**src/rtl/seq_multicycle_core.sv**
```systemverilog
// Multi-cycle sequential core: FETCH/DECODE/EXEC/MEM/WB with handshaked instruction
// and data memory ports, parametrised width and reset PC, sticky halt-on-error flags.
module seq_multicycle_core #(
  parameter int unsigned     XLEN           = 64,
  parameter logic [XLEN-1:0] RESET_PC       = '0,
  parameter int unsigned     REG_INIT_INDEX = 1
) (
  input  logic            clk,
  input  logic            reset_n,
  input  logic [31:0]     instr,
  input  logic            instr_valid,
  output logic            instr_ready,
  output logic [XLEN-1:0] pc,
  output logic            dmem_req,
  output logic            dmem_we,
  output logic [XLEN-1:0] dmem_addr,
  output logic [XLEN-1:0] dmem_wdata,
  input  logic [XLEN-1:0] dmem_rdata,
  input  logic            dmem_ack,
  output logic [XLEN-1:0] result,
  output logic            zero,
  output logic            retire,
  output logic            halted,
  output logic            illegal,
  output logic            addr_error
);

  localparam logic [2:0]      LS_F3      = (XLEN == 64) ? 3'b011 : 3'b010;
  localparam logic [XLEN-1:0] ALIGN_MASK = XLEN'(XLEN / 8 - 1);

  typedef enum logic [2:0] {S_FETCH, S_DECODE, S_EXEC, S_MEM, S_WB, S_HALT} state_t;
  state_t state, state_next;

  logic [31:0]     ir;
  logic [XLEN-1:0] op_a, op_b, imm, imm_dec, alu_out, wb_data;
  logic [XLEN-1:0] regs [32];

  logic [6:0] opcode, funct7;
  logic [2:0] funct3;
  logic [4:0] rd, rs1, rs2;
  logic       is_r, is_addi, is_load, is_store, is_beq, legal, misaligned;

  assign opcode = ir[6:0];
  assign rd     = ir[11:7];
  assign funct3 = ir[14:12];
  assign rs1    = ir[19:15];
  assign rs2    = ir[24:20];
  assign funct7 = ir[31:25];

  assign is_r     = (opcode == 7'b0110011) &&
                    ((funct3 == 3'b000 && (funct7 == 7'b0000000 || funct7 == 7'b0100000)) ||
                     ((funct3 == 3'b111 || funct3 == 3'b110) && funct7 == 7'b0000000));
  assign is_addi  = (opcode == 7'b0010011) && (funct3 == 3'b000);
  assign is_load  = (opcode == 7'b0000011) && (funct3 == LS_F3);
  assign is_store = (opcode == 7'b0100011) && (funct3 == LS_F3);
  assign is_beq   = (opcode == 7'b1100011) && (funct3 == 3'b000);
  assign legal    = is_r | is_addi | is_load | is_store | is_beq;

  always_comb begin
    imm_dec = {{(XLEN-12){ir[31]}}, ir[31:20]};
    if (is_store)
      imm_dec = {{(XLEN-12){ir[31]}}, ir[31:25], ir[11:7]};
    else if (is_beq)
      imm_dec = {{(XLEN-13){ir[31]}}, ir[31], ir[7], ir[30:25], ir[11:8], 1'b0};
  end

  // ADDI, load and store all use op_a + imm; BEQ compares via subtraction.
  always_comb begin
    alu_out = op_a + imm;
    if (is_r) begin
      unique case (funct3)
        3'b111:  alu_out = op_a & op_b;
        3'b110:  alu_out = op_a | op_b;
        default: alu_out = funct7[5] ? (op_a - op_b) : (op_a + op_b);
      endcase
    end else if (is_beq) begin
      alu_out = op_a - op_b;
    end
  end

  assign misaligned  = |(alu_out & ALIGN_MASK);
  assign instr_ready = (state == S_FETCH);
  assign dmem_req    = (state == S_MEM);
  assign halted      = (state == S_HALT);

  always_ff @(posedge clk or negedge reset_n) begin
    if (!reset_n) state <= S_FETCH;
    else          state <= state_next;
  end

  always_comb begin
    state_next = state;
    unique case (state)
      S_FETCH:  if (instr_valid) state_next = S_DECODE;
      S_DECODE: state_next = legal ? S_EXEC : S_HALT;
      S_EXEC: begin
        if (is_load || is_store) state_next = misaligned ? S_HALT : S_MEM;
        else if (is_beq)         state_next = S_FETCH;
        else                     state_next = S_WB;
      end
      S_MEM:    if (dmem_ack) state_next = is_load ? S_WB : S_FETCH;
      S_WB:     state_next = S_FETCH;
      S_HALT:   state_next = S_HALT;
      default:  state_next = S_HALT;
    endcase
  end

  always_ff @(posedge clk or negedge reset_n) begin
    if (!reset_n) begin
      pc         <= RESET_PC;
      ir         <= '0;
      op_a       <= '0;
      op_b       <= '0;
      imm        <= '0;
      wb_data    <= '0;
      result     <= '0;
      zero       <= 1'b0;
      retire     <= 1'b0;
      illegal    <= 1'b0;
      addr_error <= 1'b0;
      dmem_we    <= 1'b0;
      dmem_addr  <= '0;
      dmem_wdata <= '0;
      for (int unsigned i = 0; i < 32; i++)
        regs[i] <= (REG_INIT_INDEX != 0) ? XLEN'(i) : '0;
    end else begin
      retire <= 1'b0;
      unique case (state)
        S_FETCH: if (instr_valid) ir <= instr;
        S_DECODE: begin
          op_a <= regs[rs1];
          op_b <= regs[rs2];
          imm  <= imm_dec;
          if (!legal) illegal <= 1'b1;
        end
        S_EXEC: begin
          zero <= (alu_out == '0);
          if (is_load || is_store) begin
            if (misaligned) begin
              addr_error <= 1'b1;
            end else begin
              dmem_addr  <= alu_out;
              dmem_we    <= is_store;
              dmem_wdata <= op_b;
            end
          end else if (is_beq) begin
            pc     <= (op_a == op_b) ? (pc + imm) : (pc + XLEN'(4));
            retire <= 1'b1;
          end else begin
            wb_data <= alu_out;
          end
        end
        S_MEM: begin
          if (dmem_ack) begin
            if (is_load) begin
              wb_data <= dmem_rdata;
            end else begin
              pc     <= pc + XLEN'(4);
              retire <= 1'b1;
            end
          end
        end
        S_WB: begin
          if (rd != '0) begin
            regs[rd] <= wb_data;
            result   <= wb_data;
          end
          pc     <= pc + XLEN'(4);
          retire <= 1'b1;
        end
        default: ;
      endcase
    end
  end

endmodule

```
**config.mk**
```make
export PLATFORM = ihp-sg13g2
export DESIGN_NAME = seq_multicycle_core
export DESIGN_NICKNAME = d
export VERILOG_FILES = /design/src/rtl/seq_multicycle_core.sv
export SDC_FILE = /design/constraint.sdc
export NUM_CORES = 2
export LEC_CHECK = 0
export BUFFER_PORTS_ARGS = -buffer_cell sg13g2_buf_1
export CAP_MARGIN = 15
export CORE_ASPECT_RATIO = 0.7
export CORE_UTILIZATION = 40
export DETAILED_ROUTE_END_ITERATION = 7
export PLACE_DENSITY = 0.58
export SETUP_SLACK_MARGIN = 0.2
export SYNTH_ARGS = -nofsm -noshare
export SYNTH_HDL_FRONTEND = slang
export SYNTH_SLANG_ARGS = --single-unit
```
**constraint.sdc**
```tcl
create_clock -name clk -period 5.7 [get_ports clk]
set_clock_uncertainty 0.1 [all_clocks]
set_input_delay 1.14 -clock clk [delete_from_list [all_inputs] [get_ports clk]]
set_output_delay 1.14 -clock clk [all_outputs]
set_load 0.02 [all_outputs]
```
### After elaboration in Yosys (flattened, before gate mapping)

Cells that the tools add are included.

* add/subtract/negate cells: 5
* magnitude comparators: 4
* equality and inequality tests: 22
* mux-type cells: 39
* bitwise operators: 11
* reductions and logical operators: 28

Operators with widths (count)
* bitwise mux 2048 bit: 1
* 2-to-1 mux 64 bit: 17
* binary-select mux 64 bit (select 5 bit): 2
* demux 64 bit (select 5 bit): 1
* one-hot mux 64 bit (2 select lines): 2
* adder 64 bit: 3
* one-hot mux 64 bit (3 select lines): 1
* adder 64 x 3 -> 64 bit, second input constant: 1
* AND 64 bit: 1
* equality test 64 bit: 1
* logical NOT 64 bit: 1
* bitwise OR 64 bit: 1
* subtractor 64 bit: 1
* 2-to-1 mux 12 bit: 2
* equality test 7 x 6 -> 1 bit, second input constant: 3
* 2-to-1 mux 3 bit: 7
* >= comparator 6 bit, second input constant: 3
* inverter 5 -> 6 bit: 3
* one-hot mux 3 bit (5 select lines): 1
* equality test 3 bit, second input constant: 4
* inequality test 2 bit, second input constant: 5
* AND reduction 5 bit: 2
* equality test 3 x 2 -> 1 bit, second input constant: 3
* logical AND 1 bit: 8
* other kinds (19): 35

* flip-flop bits (word level): 2549
* input port bits: 100
* word-level logic and storage cells: 156

### Longest topological paths before layout

* depth after elaboration: 11
* gate-level depth with buffers: 27

### Worst setup path after synthesis

Ideal clock, no wire load.

* path kind: reg-to-reg
* start point: register op_b[2]
* end point: register zero
* data arrival time: 2.831 ns
* slack: 2.641 ns
* stages on the path, launching flop included: 23
* path buffers: 4
* period minus slack after synthesis: 3.059 ns
* cells stage by stage: dfrbpq_1 buf_8 nand2b_2 and3_2 or4_1 buf_2 a221oi_1 buf_2 a22oi_1 buf_8 o21ai_1 xnor2_1 o21ai_1 nor4_2 and4_1 and4_1 and3_1 and4_1 and4_1 nand4_1 nor4_2 nand4_1 o21ai_1

* word-level cells in the longest chain between the ends: 5

Ends and longest elaborated chain
* start: declaration: line 35 `logic [XLEN-1:0] op_a, op_b, imm, imm_dec, alu_out, wb_data;`
* start signal: assignment: line 132 `op_b <= regs[rs2];`
* adder 64 bit or subtractor 64 bit (tied branches): line 74, 77
* 2-to-1 mux 64 bit: line 74 `default: alu_out = funct7[5] ? (op_a - op_b) : (op_a + op_b);`
* one-hot mux 64 bit (2 select lines): line 71 `unique case (funct3)`
* 2-to-1 mux 64 bit *: line 70 `if (is_r) begin`
* logical NOT 64 bit *: line 137 `zero <= (alu_out == '0);`
* end signal: assignment: line 137
* end: declaration: line 21 `output logic zero,`

Mark *: on every way between the ends. The rest lies on a longest branch, timed or not.
A chain may end at the register's enable or synchronous reset.

### Final worst setup path

* start point: register op_a[2]
* end point: register zero

* word-level cells in the longest chain between the ends: 5

Ends and longest elaborated chain
* start: declaration: line 35
* start signal: assignment: line 131 `op_a <= regs[rs1];`
* adder 64 bit or subtractor 64 bit (tied branches): line 74, 77
* 2-to-1 mux 64 bit: line 74
* one-hot mux 64 bit (2 select lines): line 71
* 2-to-1 mux 64 bit *: line 70
* logical NOT 64 bit *: line 137

Marks and branches as above.

==> results.cfg <==
[clocking]
htree_levels = 6
cts_buffers = 384
clk_pin_slew_ns = 0.02
cts.sinks = 2485
cts_setup_buffers = 0
cts_resized = 0
cts_tree = built
hold_buffers = 0
root_buffer = buf_16
cts_buffer_depth = 4
clock_latency_ns = 0.49

[critical_path]
crit_required_ns = 5.93
startpoint_type = register
crit_type = register to register
worst_setup_path_end_kind = register
cp_data_arrival_time_ns = 5.49
crit_path_max_fanout = 8

[place]
dp_hpwl_um = 598000
dp.cells = 13300
portBuffers = 363
gp_congestion = 0.615

[logic_synthesis]
ys_ff_latch = 2485
synth_top_cell_by_area = dfrbpq_1
seq_area_frac_synth_pct = 45.7
synth_compound_area_share_pct = 6.93
synth_most_common_cell = dfrbpq_1
syn_area_per_cell_um2 = 21.1
synth_top_area_share_pct = 45.7
synth_comb_area_leader = multiplexers
synth_commonest_cells = 2,485 x dfrbpq_1, 2,294 x mux2_1, 1,375 x buf_1
ys_top_cells_by_area = dfrbpq_1 46%, mux4_1 16%, mux2_1 16%
synthMuxAreaShare_pct = 31.4
synth_area_um2 = 266000
synth-simple-area-share_pct = 8.37
synth_warnings = 1
synth_nets = 12700
synth_xor_area_share_pct = 1.60
ys.flop_type = dfrbpq_1
synth_cell_types = 40
postSynthCellCount = 12600

[floorplan]
die-area_um2 = 725000
start_util_pct = 40.1
die_w_um = 1010
rows = 180
coreArea_um2 = 663000
die_h_um = 718
io_pins = 364
nWellTaps = 0

[sta]
setup_viol = 0
relSlewSlack_pct = 56.0
report.final.slew_viol_count = 0
period_minus_slack_ns = 5.26
hold_viol = 0
fmax_mhz = 190
drv_fanout = 0
worstMarginPinSlew_ns = 1.10
grt_setup_unrepaired = false
fin_crit_sh_pct = 92.3
fin_setup_tns_ns = 0

[grt]
grt_usage_pct = 13.0
first_global_vias = 114000
antenna_found_initial = 5
grt_pass1_wl_um = 1060000
grt_start_max_net_pins = 9
overflow = 0

[detailed_routing]
wl_per_cell_um = 56.1
drt_iter0_drc = 7881
routed_wl_um = 768000
ant_nets = 0
drtPass1Iterations = 5
num_vias = 112000
route.detailed.drc = 0
vias_per_cell = 8.15

[pwr]
p_total_mw = 72.4
p_sw_mw = 21.1
p_clk_share_pct = 21.6
p_int_mw = 51.3
leakagePower_nw = 25400
seqPwrFrac_pct = 40.3
swShare_pct = 29.2
power.density_nw_per_um2 = 252
ir_worst_vdd_mv = 7.18
power_frac_comb_pct = 38.1

[finish]
area_growth_pct = 7.95
fill_cells = 37500
drive_gt1_share_pct = 3.77
final_util_pct = 43.3
final_cell_count_no_fill = 13700
fin_nets = 13800

[status]
outcome = completed

[worst_hold_path]
hp-class = register to register

[run]
drv_cap = 0
[registers in the layout, indices dropped and copies added (netlist names), 3 cells and up]
register	count
wb_data	64
op_b	64
imm	13
dmem_wdata	64
pc	64
op_a	64
ir	32
regs	1984
state	3
result	64
dmem_addr	64
[path summary, 6_finish.rpt]
check / start / cells after the start / slack, ns / to
min reg2reg: dmem_addr[0] / 1 / 0.17 / dmem_addr[0]
max: op_a[2] / 18 / 0.44 / zero
min in group asynchronous: reset_n / 1 / 1.28 / regs[376]
max in group asynchronous: reset_n / 7 / 2.75 / regs[1321]
min: dmem_addr[0] / 1 / 0.17 / dmem_addr[0]
max reg2reg: op_a[2] / 18 / 0.44 / zero
[per-stage QoR]
| step | hold slack (ns) | setup WS, ns | instance area [um2] |
|---|---|---|---|
| 2_1_floorplan | 0.163 | 2.64 | 266000 |
| 3_3_place_gp | 0.164 | 0.747 | 270000 |
| 3_5_place_dp | 0.163 | 0.724 | 270000 |
| 4_1_cts | 0.145 | 0.792 | 287000 |
| 5_1_grt | 0.177 | 0.286 | 287000 |
| 6_report | 0.169 | 0.437 | 287000 |
[critical path: stages, from the launching register on]
cell,delay (ns)
dfrbpq_1,0.23
buf_1,0.20
nand2_2,0.14
a221oi_1,0.55
a21oi_2,0.23
o21ai_1,0.39
nand4_1,0.58
nand4_1,0.38
a221oi_1,0.20
nor2_1,0.15
o21ai_1,0.12
xor2_1,0.14
a22oi_1,0.09
a221oi_1,0.50
and4_1,0.27
nand4_1,0.34
nor4_2,0.21
nand4_1,0.13
o21ai_1,0.14
[cells in the final DEF, fill, tap and decap left out, types with 220 or more instances in the layout]
master	instances
a21oi_1	516
nor3_1	220
o21ai_1	869
mux2_1	2294
buf_16	393
mux4_1	1101
dfrbpq_1	2485
nand2_1	772
nor2_1	506
buf_1	2320
inv_1	294
[per-layer routing]
layer / routed length (um) / up-vias / share of wire, % / global-route usage [%]
Metal3: 381000 / 4384 / 50 / 23.6
Metal1: - / 51000 / - / -
Metal2: 348000 / 55900 / 45 / 28.0
Metal5: 6220 / - / 0.81 / 0.263
Metal4: 33600 / 294 / 4.4 / 0.516
[cells by family (layout without fill, tap and decap cells)]
group                     count (synthesis)  count (layout)
xor gates and xnor gates                294             294
and+or+nand+nor                        2583            2583
other                                     0               1
DFF                                    2485            2485
AOI/OAI and AO/OA                      1848            1848
muxes                                  3395            3395
buffers and inverters                  2035            3090
[layout make-up]
cell class / count / area [um2] / share of cell area, %
antenna: 1 / 5.44 / 0.00189
clock buffer: 394 / 17900 / 6.21
inverter: 305 / 1680 / 0.585
multi-input combinational: 8120 / 129000 / 44.7
sequential: 2485 / 122000 / 42.4
timing repair buffer: 2391 / 17600 / 6.12
[power by group through the flow]
| stage | Combinational [mW] | Sequential [mW] | Clock (mW) |
|---|---|---|---|
| 2_1_floorplan | 20.8 | 28.4 | 0 |
| 6_report | 27.6 | 29.2 | 15.7 |
| 4_1_cts | 27.1 | 29.1 | 15.5 |
| 3_3_place_gp | 26.9 | 29.2 | 0 |
| 5_1_grt | 28.8 | 29.4 | 16.2 |
| 3_5_place_dp | 27.0 | 29.3 | 0 |
Note: power is estimated with default switching activity, not from simulation.
